$ cat config.mk
export PLATFORM = asap7
export DESIGN_NAME = memory_gather_flat
export DESIGN_NICKNAME = d
export VERILOG_FILES = /design/src/rtl/memory_pkg.sv /design/src/rtl/memory_gather_if.sv /design/src/rtl/gather_skid_fifo.sv /design/src/rtl/memory_gather.sv /design/src/flat_wrapper.sv
export SDC_FILE = /design/constraint.sdc
export NUM_CORES = 1
export LEC_CHECK = 0
export BUFFER_PORTS_ARGS = -buffer_cell BUFx2_ASAP7_75t_R
export CORE_MARGIN = 0.75
export CORE_UTILIZATION = 30
export CORNER = TC
export CTS_BUF_LIST = BUFx2_ASAP7_75t_R BUFx4_ASAP7_75t_R BUFx8_ASAP7_75t_R
export CTS_CLUSTER_DIAMETER = 30
export CTS_CLUSTER_SIZE = 14
export DETAILED_ROUTE_END_ITERATION = 16
export HOLD_SLACK_MARGIN = 15.0
export SLEW_MARGIN = 20
export SYNTH_ARGS = -nofsm -noshare
export SYNTH_HDL_FRONTEND = slang
export SYNTH_HIERARCHICAL = 1
export SYNTH_MINIMUM_KEEP_SIZE = 0
export SYNTH_SLANG_ARGS = --single-unit
$ cat constraint.sdc
# times in ps, capacitances in fF
create_clock -name clk -period 745 [get_ports clk]
set_clock_uncertainty 10 [all_clocks]
set_input_delay 149 -clock clk [delete_from_list [all_inputs] [get_ports clk]]
set_output_delay 149 -clock clk [all_outputs]
set_load 1 [all_outputs]
$ cat src/rtl/memory_pkg.sv
// Shared constants and FSM state type for the memory gather (read side) and write-side mux.
package memory_pkg;

  localparam int MEM_NUM_DEF          = 6;
  localparam int OUTPUT_MEM_DEPTH_DEF = 6;
  localparam int DATA_WIDTH_DEF       = 8;

  typedef enum logic [1:0] {
    IDLE  = 2'd0,
    READ  = 2'd1,
    DRAIN = 2'd2
  } state_t;

endpackage

$ cat src/rtl/memory_gather_if.sv
// Output word stream. A word moves on every rising edge where out_v and out_rdy are both high;
// once out_v is raised the master holds out_d/out_bank/out_last steady until that transfer.
interface memory_gather_if #(
    parameter int DATA_WIDTH = 8,
    parameter int BANK_W     = 3
);
    logic                  out_v;
    logic                  out_rdy;
    logic [DATA_WIDTH-1:0] out_d;
    logic [BANK_W-1:0]     out_bank;
    logic                  out_last;

    modport master (output out_v, output out_d, output out_bank, output out_last, input out_rdy);
    modport slave  (input out_v, input out_d, input out_bank, input out_last, output out_rdy);
endinterface

$ cat src/rtl/gather_skid_fifo.sv
// Two-entry FIFO holding returned read words; head entry is presented combinationally on rd_data.
module gather_skid_fifo #(
    parameter int WIDTH = 8
) (
    input  logic             clk,
    input  logic             nrst,
    input  logic             push,
    input  logic [WIDTH-1:0] push_data,
    input  logic             pop,
    output logic [WIDTH-1:0] rd_data,
    output logic [1:0]       count
);
    logic [WIDTH-1:0] mem [2];
    logic             wr_ptr;
    logic             rd_ptr;

    always_ff @(posedge clk or negedge nrst) begin
        if (!nrst) begin
            mem[0] <= '0;
            mem[1] <= '0;
            wr_ptr <= 1'b0;
            rd_ptr <= 1'b0;
            count  <= 2'd0;
        end else begin
            if (push) begin
                mem[wr_ptr] <= push_data;
                wr_ptr      <= ~wr_ptr;
            end
            if (pop) begin
                rd_ptr <= ~rd_ptr;
            end
            count <= count + 2'(push) - 2'(pop);
        end
    end

    assign rd_data = mem[rd_ptr];
endmodule

$ cat src/rtl/memory_gather.sv
// Drains every bank of a banked RAM, bank-major, into a single backpressured word stream.
module memory_gather
    import memory_pkg::*;
#(
    parameter int MEM_NUM          = MEM_NUM_DEF,
    parameter int OUTPUT_MEM_DEPTH = OUTPUT_MEM_DEPTH_DEF,
    parameter int DATA_WIDTH       = DATA_WIDTH_DEF,
    parameter int ADDR_WIDTH       = $clog2(OUTPUT_MEM_DEPTH)
) (
    input  logic                          clk,
    input  logic                          nrst,
    input  logic                          start_i,
    output logic                          busy_o,
    output logic                          done_o,
    output logic [MEM_NUM-1:0]            mem_re_o,
    output logic [ADDR_WIDTH-1:0]         mem_addr_o,
    input  logic [MEM_NUM*DATA_WIDTH-1:0] mem_id,
    memory_gather_if.master               out_if,
    output state_t                        state_o
);
    localparam int BANK_W = (MEM_NUM > 1) ? $clog2(MEM_NUM) : 1;
    localparam int FW     = 1 + BANK_W + DATA_WIDTH;

    state_t              state, state_nxt;
    logic [MEM_NUM-1:0]  bank_oh;
    logic [BANK_W-1:0]   bank_idx;
    logic [ADDR_WIDTH-1:0] addr;
    logic                inflight, inflight_last;
    logic [BANK_W-1:0]   inflight_bank;
    logic [1:0]          fifo_count;
    logic [FW-1:0]       fifo_rd, fifo_wr;
    logic                start_ok, issue, pop, addr_wrap, last_bank, last_rd, done_evt;
    logic [2:0]          occupancy;

    assign pop       = out_if.out_v & out_if.out_rdy;
    assign start_ok  = (state == IDLE) & start_i & ~done_o;
    assign addr_wrap = (addr == ADDR_WIDTH'(OUTPUT_MEM_DEPTH - 1));
    assign last_bank = (bank_idx == BANK_W'(MEM_NUM - 1));
    assign last_rd   = addr_wrap & last_bank;
    // Words already owed to the stream (queued plus the one on its way back from RAM).
    assign occupancy = {1'b0, fifo_count} + {2'b00, inflight};
    assign issue     = (state == READ) & (occupancy < (3'd2 + {2'b00, pop}));
    assign done_evt  = (state == DRAIN) & pop & out_if.out_last;

    assign mem_re_o   = issue ? bank_oh : '0;
    assign mem_addr_o = addr;
    assign busy_o     = (state != IDLE);
    assign state_o    = state;

    always_comb begin
        state_nxt = state;
        case (state)
            IDLE:    if (start_ok) state_nxt = READ;
            READ:    if (issue && last_rd) state_nxt = DRAIN;
            DRAIN:   if (pop && out_if.out_last) state_nxt = IDLE;
            default: state_nxt = IDLE;
        endcase
    end

    always_ff @(posedge clk or negedge nrst) begin
        if (!nrst) state <= IDLE;
        else       state <= state_nxt;
    end

    always_ff @(posedge clk or negedge nrst) begin
        if (!nrst) begin
            addr          <= '0;
            bank_oh       <= MEM_NUM'(1);
            bank_idx      <= '0;
            inflight      <= 1'b0;
            inflight_bank <= '0;
            inflight_last <= 1'b0;
            done_o        <= 1'b0;
        end else begin
            inflight      <= issue;
            inflight_bank <= bank_idx;
            inflight_last <= last_rd;
            done_o        <= done_evt;
            if (start_ok) begin
                addr     <= '0;
                bank_oh  <= MEM_NUM'(1);
                bank_idx <= '0;
            end else if (issue) begin
                if (addr_wrap) begin
                    addr <= '0;
                    // The pointer parks on the final bank; only a new start rewinds it.
                    if (!last_bank) begin
                        bank_oh  <= bank_oh << 1;
                        bank_idx <= bank_idx + BANK_W'(1);
                    end
                end else begin
                    addr <= addr + ADDR_WIDTH'(1);
                end
            end
        end
    end

    assign fifo_wr = {inflight_last, inflight_bank,
                      mem_id[int'(inflight_bank)*DATA_WIDTH +: DATA_WIDTH]};

    gather_skid_fifo #(.WIDTH(FW)) u_fifo (
        .clk       (clk),
        .nrst      (nrst),
        .push      (inflight),
        .push_data (fifo_wr),
        .pop       (pop),
        .rd_data   (fifo_rd),
        .count     (fifo_count)
    );

    assign out_if.out_v = (fifo_count != 2'd0);
    assign {out_if.out_last, out_if.out_bank, out_if.out_d} = fifo_rd;
endmodule

$ cat src/flat_wrapper.sv
// flat-port wrapper written by rule: the top's interface ports become plain ports
module memory_gather_flat import memory_pkg::*;
#(
    parameter int MEM_NUM          = MEM_NUM_DEF,
    parameter int OUTPUT_MEM_DEPTH = OUTPUT_MEM_DEPTH_DEF,
    parameter int DATA_WIDTH       = DATA_WIDTH_DEF,
    parameter int ADDR_WIDTH       = $clog2(OUTPUT_MEM_DEPTH)
)
  (clk, nrst, start_i, busy_o, done_o, mem_re_o, mem_addr_o, mem_id, state_o, out_if_out_v, out_if_out_d, out_if_out_bank, out_if_out_last, out_if_out_rdy);
  memory_gather_if #(.DATA_WIDTH(DATA_WIDTH), .BANK_W((3))) out_if_i ();
  input  logic clk;
  input  logic nrst;
  input  logic start_i;
  output logic busy_o;
  output logic done_o;
  output logic [MEM_NUM-1:0] mem_re_o;
  output logic [ADDR_WIDTH-1:0] mem_addr_o;
  input  logic [MEM_NUM*DATA_WIDTH-1:0] mem_id;
  output state_t state_o;
  output wire logic [$bits(out_if_i.out_v)-1:0] out_if_out_v;
  output wire logic [$bits(out_if_i.out_d)-1:0] out_if_out_d;
  output wire logic [$bits(out_if_i.out_bank)-1:0] out_if_out_bank;
  output wire logic [$bits(out_if_i.out_last)-1:0] out_if_out_last;
  input wire logic [$bits(out_if_i.out_rdy)-1:0] out_if_out_rdy;
  assign out_if_out_v = out_if_i.out_v;
  assign out_if_out_d = out_if_i.out_d;
  assign out_if_out_bank = out_if_i.out_bank;
  assign out_if_out_last = out_if_i.out_last;
  assign out_if_i.out_rdy = out_if_out_rdy;
  memory_gather #(.MEM_NUM(MEM_NUM), .OUTPUT_MEM_DEPTH(OUTPUT_MEM_DEPTH), .DATA_WIDTH(DATA_WIDTH), .ADDR_WIDTH(ADDR_WIDTH)) u_core (.clk(clk), .nrst(nrst), .start_i(start_i), .busy_o(busy_o), .done_o(done_o), .mem_re_o(mem_re_o), .mem_addr_o(mem_addr_o), .mem_id(mem_id), .out_if(out_if_i), .state_o(state_o));
endmodule
=== After elaboration in Yosys (flattened, before gate mapping) ===
Cells that the tools add are included.

* ROM bits: 0
* Flip-flop bits (word level): 48
* Bits of input ports: 52
* Latch bits: 0
* Memories: 0
* RAM bits: 0
* Word-level logic and storage cells: 76

* Reduce and logical (&&, ||, !) cells: 10
* $lt $le $gt $ge: 4
* Equality and inequality tests: 8
* Shifts and indexed selects: 1
* Bitwise operators: 12
* Div/mod/pow operators: 0
* Mux-type cells: 22
* Add/sub/neg operators: 6
* $mul: 0

{| class="wikitable"
|+ Operator list
! kind !! number
|-
| $mux W12 || 4
|-
| $shiftx A48 B7 Y8 || 1
|-
| $mux W6 || 5
|-
| $bwmux W24 || 1
|-
| $mux W3 || 7
|-
| $demux W12 S1 || 1
|-
| $reduce_bool A2 Y1 || 4
|-
| $and A1 B1 Y1 || 7
|-
| $add A3 B1 Y3 const B || 2
|-
| $eq A3 B3 Y1 const B || 2
|-
| $mux W2 || 3
|-
| $pmux W2 S3 || 1
|-
| $reduce_and A3 Y1 || 2
|-
| $ge A2 B2 Y1 const B || 2
|-
| $ne A2 B1 Y1 const B || 2
|-
| $ne A2 B2 Y1 const B || 2
|-
| $not A1 Y2 || 2
|-
| $add A2 B1 Y3 || 1
|-
| $add A2 B1 Y3 const A || 1
|-
| $logic_and A1 B1 Y1 || 3
|-
| $lt A3 B3 Y1 || 1
|-
| $not A1 Y1 || 3
|-
| $add A2 B1 Y2 || 1
|-
| $eq A2 B1 Y1 const B || 1
|-
| other kinds (4) || 4
|}

=== Longest topological paths before layout ===
Gate-level depths: netlist (run 1).

* Depth in word-level cells: 8
* Gate-level depth with buffers: 8
* Mapped depth without buffers: 6

=== Hierarchy ===
Netlist (run 1), hierarchy kept.

{| class="wikitable"
|+ Modules (own cells, without submodules)
! module !! cells an instance !! area each (um^2) !! seq. area each (um^2) !! times used
|-
| memory_gather || 191 || 22.016 || 7.582 || 1
|-
| gather_skid_fifo || 141 || 20.266 || 10.614 || 1
|}

=== Worst setup path after synthesis (run 1) ===
OpenSTA, ideal clock, no wires.

* Path kind: input to output
* Start point: input port out_if_out_rdy
* End point: output port mem_re_o[0]
* Arrival: 272.8 ps
* Setup slack: 313.2 ps
* Path buffers: 1
* Data required time: 586.0 ps
* Stages on the path: 6
* Path through: INVx1 AOI21x1 AOI22x1 INVx5 BUFx12f AND2x2

* Word-level cells in the longest chain between the ends: 5

{| class="wikitable"
|+ Ends and longest elaborated chain
! what !! RTL line !! text
|-
| from (decl) || flat_wrapper.sv:24 || <nowiki>input wire logic [$bits(out_if_i.out_rdy)-1:0] out_if_out_rdy;</nowiki>
|-
| $and A1 B1 Y1 || memory_gather.sv:35 || <nowiki>assign pop = out_if.out_v & out_if.out_rdy;</nowiki>
|-
| $add A2 B1 Y3 || memory_gather.sv:42 || <nowiki>assign issue = (state == READ) & (occupancy < (3'd2 + {2'b00, pop}));</nowiki>
|-
| $lt A3 B3 Y1 || memory_gather.sv:42 ||
|-
| $and A1 B1 Y1 || memory_gather.sv:42 ||
|-
| net u_core.issue || memory_gather.sv:32 || <nowiki>logic start_ok, issue, pop, addr_wrap, last_bank, last_rd, done_evt;</nowiki>
|-
| $mux W6 || memory_gather.sv:45 || <nowiki>assign mem_re_o = issue ? bank_oh : '0;</nowiki>
|-
| to (decl) || flat_wrapper.sv:16 || <nowiki>output logic [MEM_NUM-1:0] mem_re_o;</nowiki>
|}

The timed path passes the listed nets, and every way through them passes these cells.

=== Worst setup path after layout (run 1) ===
* Start point: input port out_if_out_rdy
* End point: output port mem_re_o[2]

* Word-level cells in the longest chain between the ends: 5

{| class="wikitable"
|+ Ends and longest elaborated chain
! what !! RTL line
|-
| $and A1 B1 Y1 || memory_gather.sv:35
|-
| $add A2 B1 Y3 || memory_gather.sv:42
|-
| $lt A3 B3 Y1 || memory_gather.sv:42
|-
| $and A1 B1 Y1 || memory_gather.sv:42
|-
| $mux W6 || memory_gather.sv:45
|}

Every way passes these cells.

==> results of run 1 <==
==> sequential cells by signal, indices dropped and copies added, names as in the netlist, 2 cells and up <==
register,count
u_core/mem_addr_o,3
u_core/inflight_bank,3
u_core/bank_idx,3
u_core/state_o,2
u_core/u_fifo/count,2
u_core/bank_oh,6
u_core/u_fifo/mem,24
==> area by class of cell <==
cell class                      count  area, um2
Inverter                           58      2.654
Multi-Input combinational cell    208      19.79
Fill cell                         726      85.51
Sequential cell                    48      18.20
Clock inverter                      1    0.07290
Tie cell                           48      2.100
Tap cell                           86      2.508
Timing Repair Buffer               77      5.613
Clock buffer                        7     0.8602
==> through the flow <==
stage / area, um2 / hold slack, ps / power, W / cells / worst slack (ps)
floorplan: 44.29 / 48.12 / 0.0003763 / 378 / 313.2
global placement: 50.86 / 52.13 / 0.0004131 / 525 / 276.7
detailed placement: 50.86 / 53.45 / 0.0004158 / 525 / 274.7
CTS: 51.79 / 52.35 / 0.0004612 / 533 / 273.9
global route: 51.79 / 54.26 / 0.0004797 / 533 / 266.1
finish: 51.79 / 52.42 / 0.0004580 / 533 / 273.0
==> power by group through the flow <==
stage / clock network [W] / registers (W) / logic [W]
2_1_floorplan: 0 / 0.000138 / 0.000238
3_3_place_gp: 0 / 0.000157 / 0.000256
3_5_place_dp: 0 / 0.000157 / 0.000259
4_1_cts: 0.0000465 / 0.000155 / 0.000260
5_1_grt: 0.0000488 / 0.000158 / 0.000273
6_report: 0.0000457 / 0.000154 / 0.000258
==> path summary, 6_finish.rpt <==
| path | to | slack (ps) | cells after the start |
|---|---|---|---|
| max | mem_re_o[2] | 273 | 7 |
| min reg2reg | u_core/inflight_bank[2] | 52 | 1 |
| min in group asynchronous | u_core/u_fifo/mem[18] | 118 | 1 |
| max in group asynchronous | u_core/bank_oh[0] | 517 | 1 |
| min | u_core/inflight_bank[2] | 52 | 1 |
| max reg2reg | u_core/u_fifo/mem[15] | 360 | 6 |
==> critical path: cells and delay by family <==
family | cells | cell delay (ps)
buffers and inverters | 4 | 77
AO/OA/AOI/OAI | 2 | 53
AND/OR/NAND/NOR | 1 | 29
==> per-layer routing <==
layer / global-route usage / up-vias / wire length, um
M5: 0.01690 / 0 / 28
M3: 0.1181 / 174 / 401
M6: 0 / 0 / 0
M2: 0.1535 / 1749 / 393
M4: 0.02552 / 35 / 92
M1: - / 1262 / -
M7: 0 / - / 0
==> cell usage in the layout (no fill, tap or decap), types with 2 or more instances in the layout <==
cell type / n
OR4x1: 2
OA211x2: 14
NOR2x1: 15
OAI21x1: 2
NAND2x1: 27
AND3x1: 16
AND4x2: 5
XNOR2x2: 4
INVx1: 55
OR2x2: 9
BUFx2: 77
AO21x1: 50
AO32x1: 9
TIEHIx1: 48
AND3x2: 2
BUFx8: 2
OA21x2: 15
OR3x1: 6
AND2x2: 29
BUFx4: 5
DFFASRHQNx1: 48
==> kinds of logic (layout without fill, tap and decap cells) <==
group / Yosys count / after routing / share of synthesized area
AOI/OAI and AO/OA: 92 / 92 / 0.2148
xor gates and xnor gates: 4 / 4 / 0.01517
buffers and inverters: 74 / 143 / 0.09966
DFF: 48 / 48 / 0.4303
other: 2 / 48 / 0.002069
and+or+nand+nor: 112 / 112 / 0.2379
==> out/qor.yml, run 1 <==
status:
  status: "completed"
logic_synthesis:
  async_flop_share: 1.000
  yosysMostFrequentCell: "INVx1"
  synth_top_area_cell: "DFFASRHQNx1"
  synth_cell_types: 28
  synth.area.top_cells: "DFFASRHQNx1, AO21x1, AND2x2, INVx1, NAND2x1"
  synth_warnings: 34
  ys.flop_type: "DFFASRHQNx1"
  yosys.area.top_type_share: 0.4303
  synthTopCellsByCount: "INVx1, AO21x1, DFFASRHQNx1, AND2x2, NAND2x1"
  syn_inst: 332
  syn_area_per_cell_um2: 0.1274
  mappedNetlistArea_um2: 42.28
  yosysSeqAreaShare: 0.4303
  ys_ff_latch: 48
clock_network:
  cts_tree: "built"
  hold_buffers: 0
  cts_buffer_depth: 2
  clk_pin_slew_ps: 26
  clock_latency_ps: 58
  cts_resized: 0
  post-cts-setup-buffer-count: 0
  cts_root_buf: "BUFx4"
  htree_levels: 2
  cts_made_buffers: 5
  cts_sinks: 48
finish:
  utilization: 0.3772
  antenna_cells: 0
  drive_above_1_share: 0.3736
  area_growth_pct: 22.48
  fin_nets: 498
worst_setup_path:
  rr_startpoint: "u_core/inflight_bank[1]"
  cp-startpoint: "out_if_out_rdy"
  worstSetupPathType: "primary input to primary output"
  path_common_cell: "BUFx2"
  start_kind: "primary input"
  cp.arrival_ps: 313
  crit_chain: "BUFx2 > INVx1 > AOI21x1 > AOI22x1 > INVx5 > AND2x2 > BUFx2"
  path_max_fanout: 19
  cp.required_ps: 586
  slowest_stage: "AOI22x1"
  cpPeakStageDelay_ps: 38
  cp-end-kind: "primary output"
sta:
  period_share: 0.6336
  slew_headroom: 0.2979
  hold_violations: 0
  finalCriticalPeriod_ps: 472.0
  setup_viol: 0
  drv_slew: 0
  max_freq_mhz: 2119
  worst_pin_slew_ps: 224.7
  rsz0062_at_grt: "no"
  fin_tns_setup_ps: 0
global_route:
  grt_remaining_overflow: 0
  grt_pass1_wl_mm: 1.478
  grt_use_total: 0.06387
  grt_pass1_vias: 3156
  grt_max_degree: 49
detailed_routing:
  drtIter0Drc: 77
  vias_per_cell: 6.041
  postRouteAntennaNets: 0
  avgRoutedWirePerCell_um: 1.719
  vias: 3220
  wl_um: 916
  drc: 0
  drtPass1Iterations: 3
floorplan:
  die_height_um: 13.37
  dieArea_um2: 178.8
  start_util: 0.3080
  die_x_um: 13.37
  coreArea_um2: 137.3
  num_io_pins: 78
  rows: 43
pwr:
  pwr-share-clk: 0.100
  internal_power_w: 0.0002761
  share_comb_of_total_power: 0.563
  p_leak_nw: 34.15
  sequentialPowerShare: 0.337
  p_sw_w: 0.0001819
  powerDensity_nw_per_um2: 8844
  p_sw_frac: 0.3971
  ir_drop_mv: 2.023
placed_design:
  io_buffers: 77
  hpwl_um: 654.3
  place.gp.congestion: 0.5513
hold_path:
  min_from: "u_core/bank_idx[2]"
  hold_class: "flop to flop"
run:
  maxCapViolCount: 0
Power figures use the tool's default switching activity.
==> inputs of run 2 (changes only) <==
Settings changed: ABC_AREA set to 1.
Clock period 745 ps to 460 ps, I/O delays scaled along.
==> run 2 against run 1 <==
Area after synthesis rose by 7.9%. Total power rose by 82%. Sequential power rose by 67%. Core utilization fell by 0.49 points. Flip-flop and latch count did not move. Critical path depth fell by 1. Global-route usage fell by 0.61 points. Die area rose by 7.0%. Combinational power rose by 97%.
==> out/qor.yml, run 2 <==
detailed_routing:
  drtIter0Drc: 28
  vias: 3233
  avgRoutedWirePerCell_um: 1.602
  wl_um: 881
  wl_m4_um: 47
  drt-m2-wl_um: 363
  drtPass1Iterations: 2
  drc: 0
  vias_per_cell: 5.878
  dr_wl_m3_um: 419
  postRouteAntennaNets: 0
finish:
  utilization: 0.3723
  final_common_cell: "BUFx2"
  antenna_cells: 0
  regMostFlops: "u_core/u_fifo/mem"
  fin_nets: 511
  drive_above_1_share: 0.3435
  mostFrequentLayoutCells: "BUFx2, DFFASRHQNx1, TIEHIx1, NOR2x1, OA21x2"
  largest_register_ffs: 24
  fillers: 758
  top_regs: "u_core/u_fifo/mem x24, u_core/bank_oh x6"
  fin_area_um2: 55.70
  area_growth_pct: 22.08
worst_setup_path:
  cp-end-kind: "primary output"
  crit_chain: "INVx1 > INVx1 > AOI21x1 > AOI21x1 > AND3x1 > BUFx2"
  cp.required_ps: 358
  slowest_stage: "DFFASRHQNx1"
  cpPeakStageDelay_ps: 80
  r2r_slack_ps: 150
  path_max_fanout: 7
  worstSetupPathType: "flop to primary output"
  cp.arrival_ps: 307
  start_kind: "flop"
sta:
  slew_headroom: 0.4083
  fin_tns_setup_ps: 0
  max_freq_mhz: 2443
  period_share: 0.8899
  worst_pin_slew_ps: 189.4
  finalCriticalPeriod_ps: 409.4
  rsz0062_at_grt: "no"
  hold_violations: 0
  drv_slew: 0
  setup_viol: 0
placed_design:
  hpwl_um: 687.2
  io_buffers: 77
  place.gp.congestion: 0.5480
  placed_area_um2: 54.72
logic_synthesis:
  synth_compound_area_frac: 0.2416
  mappedNetlistArea_um2: 45.62
  synthXorXnorAreaFrac: 0.02493
  synth_top_area_cell: "DFFASRHQNx1"
  synth_warnings: 34
  syn_inst: 341
  yosys.area_share.simple: 0.2528
  ys_ff_latch: 48
  synth.area.top_cells: "DFFASRHQNx1, OA21x2, NOR2x1, NAND2x1, OAI21x1"
  synthTopCellsByCount: "DFFASRHQNx1, NOR2x1, OA21x2, INVx1, NAND2x1"
  synth_comb_area_leader: "simple AND/OR/NAND/NOR gates"
  synthAdderAreaFrac: 0
  yosys.area.top_type_share: 0.3988
  synth_cell_types: 30
  ys.flop_type: "DFFASRHQNx1"
  yosysSeqAreaShare: 0.3988
  async_flop_share: 1.000
  syn_area_per_cell_um2: 0.1338
  yosysMostFrequentCell: "DFFASRHQNx1"
run:
  maxCapViolCount: 0
clock_network:
  cts_sinks: 48
  cts_root_buf: "BUFx4"
  cts_resized: 0
  cts_buffer_depth: 2
  htree_levels: 2
  clock_latency_ps: 60
  clk_pin_slew_ps: 30
  post-cts-setup-buffer-count: 0
  cts_tree: "built"
  hold_buffers: 0
  cts_made_buffers: 5
floorplan:
  dieArea_um2: 191.3
  coreArea_um2: 149.6
  start_util: 0.3050
  num_io_pins: 78
  die_height_um: 13.83
  rows: 45
  die_x_um: 13.83
global_route:
  grt_max_degree: 32
  grt_use_total: 0.05781
  grt_pass1_vias: 3050
  grt_pass1_wl_mm: 1.440
  grt_remaining_overflow: 0
hold_path:
  hold_class: "primary input to async pin"
pwr:
  powerDensity_nw_per_um2: 14930
  p_leak_nw: 36.02
  ir_drop_mv: 3.108
status:
  status: "completed"
[run 2: cell families (layout without fill, tap and decap cells)]
| logic type | count (synthesis) | in the layout |
|---|---|---|
| AND/OR/NAND/NOR | 116 | 116 |
| AO/OA/AOI/OAI | 106 | 106 |
| buffers and inverters | 62 | 135 |
| flip-flops | 48 | 48 |
| XOR/XNOR | 7 | 7 |
| other | 2 | 48 |
[run 2: metal layers]
| metal | global-route usage | share of wire | vias up |
|---|---|---|---|
| M4 | 0.01677 | 0.053 | 67 |
| M3 | 0.1122 | 0.48 | 127 |
| M1 | - | - | 1279 |
| M2 | 0.1282 | 0.41 | 1760 |
| M7 | 0 | 0 | - |
| M6 | 0 | 0 | 0 |
| M5 | 0.02579 | 0.058 | 0 |
[run 2: worst max-delay path, delay by kind of cell, from the launching register on]
family	cells	cell delay, ps
DFF	1	80
buffers and inverters	3	82
and+or+nand+nor	1	35
AOI/OAI and AO/OA	2	50
[run 2: where the power goes]
| part | internal, W | switching [W] |
|---|---|---|
| combinational | 0.000235 | 0.000272 |
| sequential | 0.000198 | 0.0000593 |
| clock | 0.0000231 | 0.0000441 |
[run 2: final timing paths]
| check | start | end | depth (start not counted) |
|---|---|---|---|
| min | nrst | u_core/inflight_bank[0] | 1 |
| max | u_core/u_fifo/count[0] | mem_re_o[0] | 6 |
| max reg2reg | u_core/inflight_bank[0] | u_core/u_fifo/mem[1] | 6 |
| min in group clk | u_core/bank_oh[2] | u_core/bank_oh[2] | 1 |
| max in group asynchronous | nrst | u_core/u_fifo/mem[3] | 2 |
| min reg2reg | u_core/bank_oh[2] | u_core/bank_oh[2] | 1 |
[run 2: through the flow]
stage | instances | hold WS (ps) | power (W) | worst slack, ps
5_1_grt | 550 | 46.23 | 0.0008708 | 38.35
3_3_place_gp | 542 | 46.14 | 0.0007677 | 123.2
6_report | 550 | 44.79 | 0.0008316 | 50.62
2_1_floorplan | 387 | 44.92 | 0.0006982 | 154.7
4_1_cts | 550 | 44.73 | 0.0008401 | 50.64
3_5_place_dp | 542 | 46.70 | 0.0007739 | 119.9
[run 2: cell type report]
class	count	area, um2	area share
repair buffers	80	5.876	0.1055
multi-input cells	229	23.69	0.4254
well taps	90	2.624	0.04712
flip-flops and latches	48	18.20	0.3267
inverters	47	2.231	0.04005
clock buffers	5	0.5103	0.009162
tie cells	48	2.100	0.03770
clock inverters	3	0.4666	0.008377
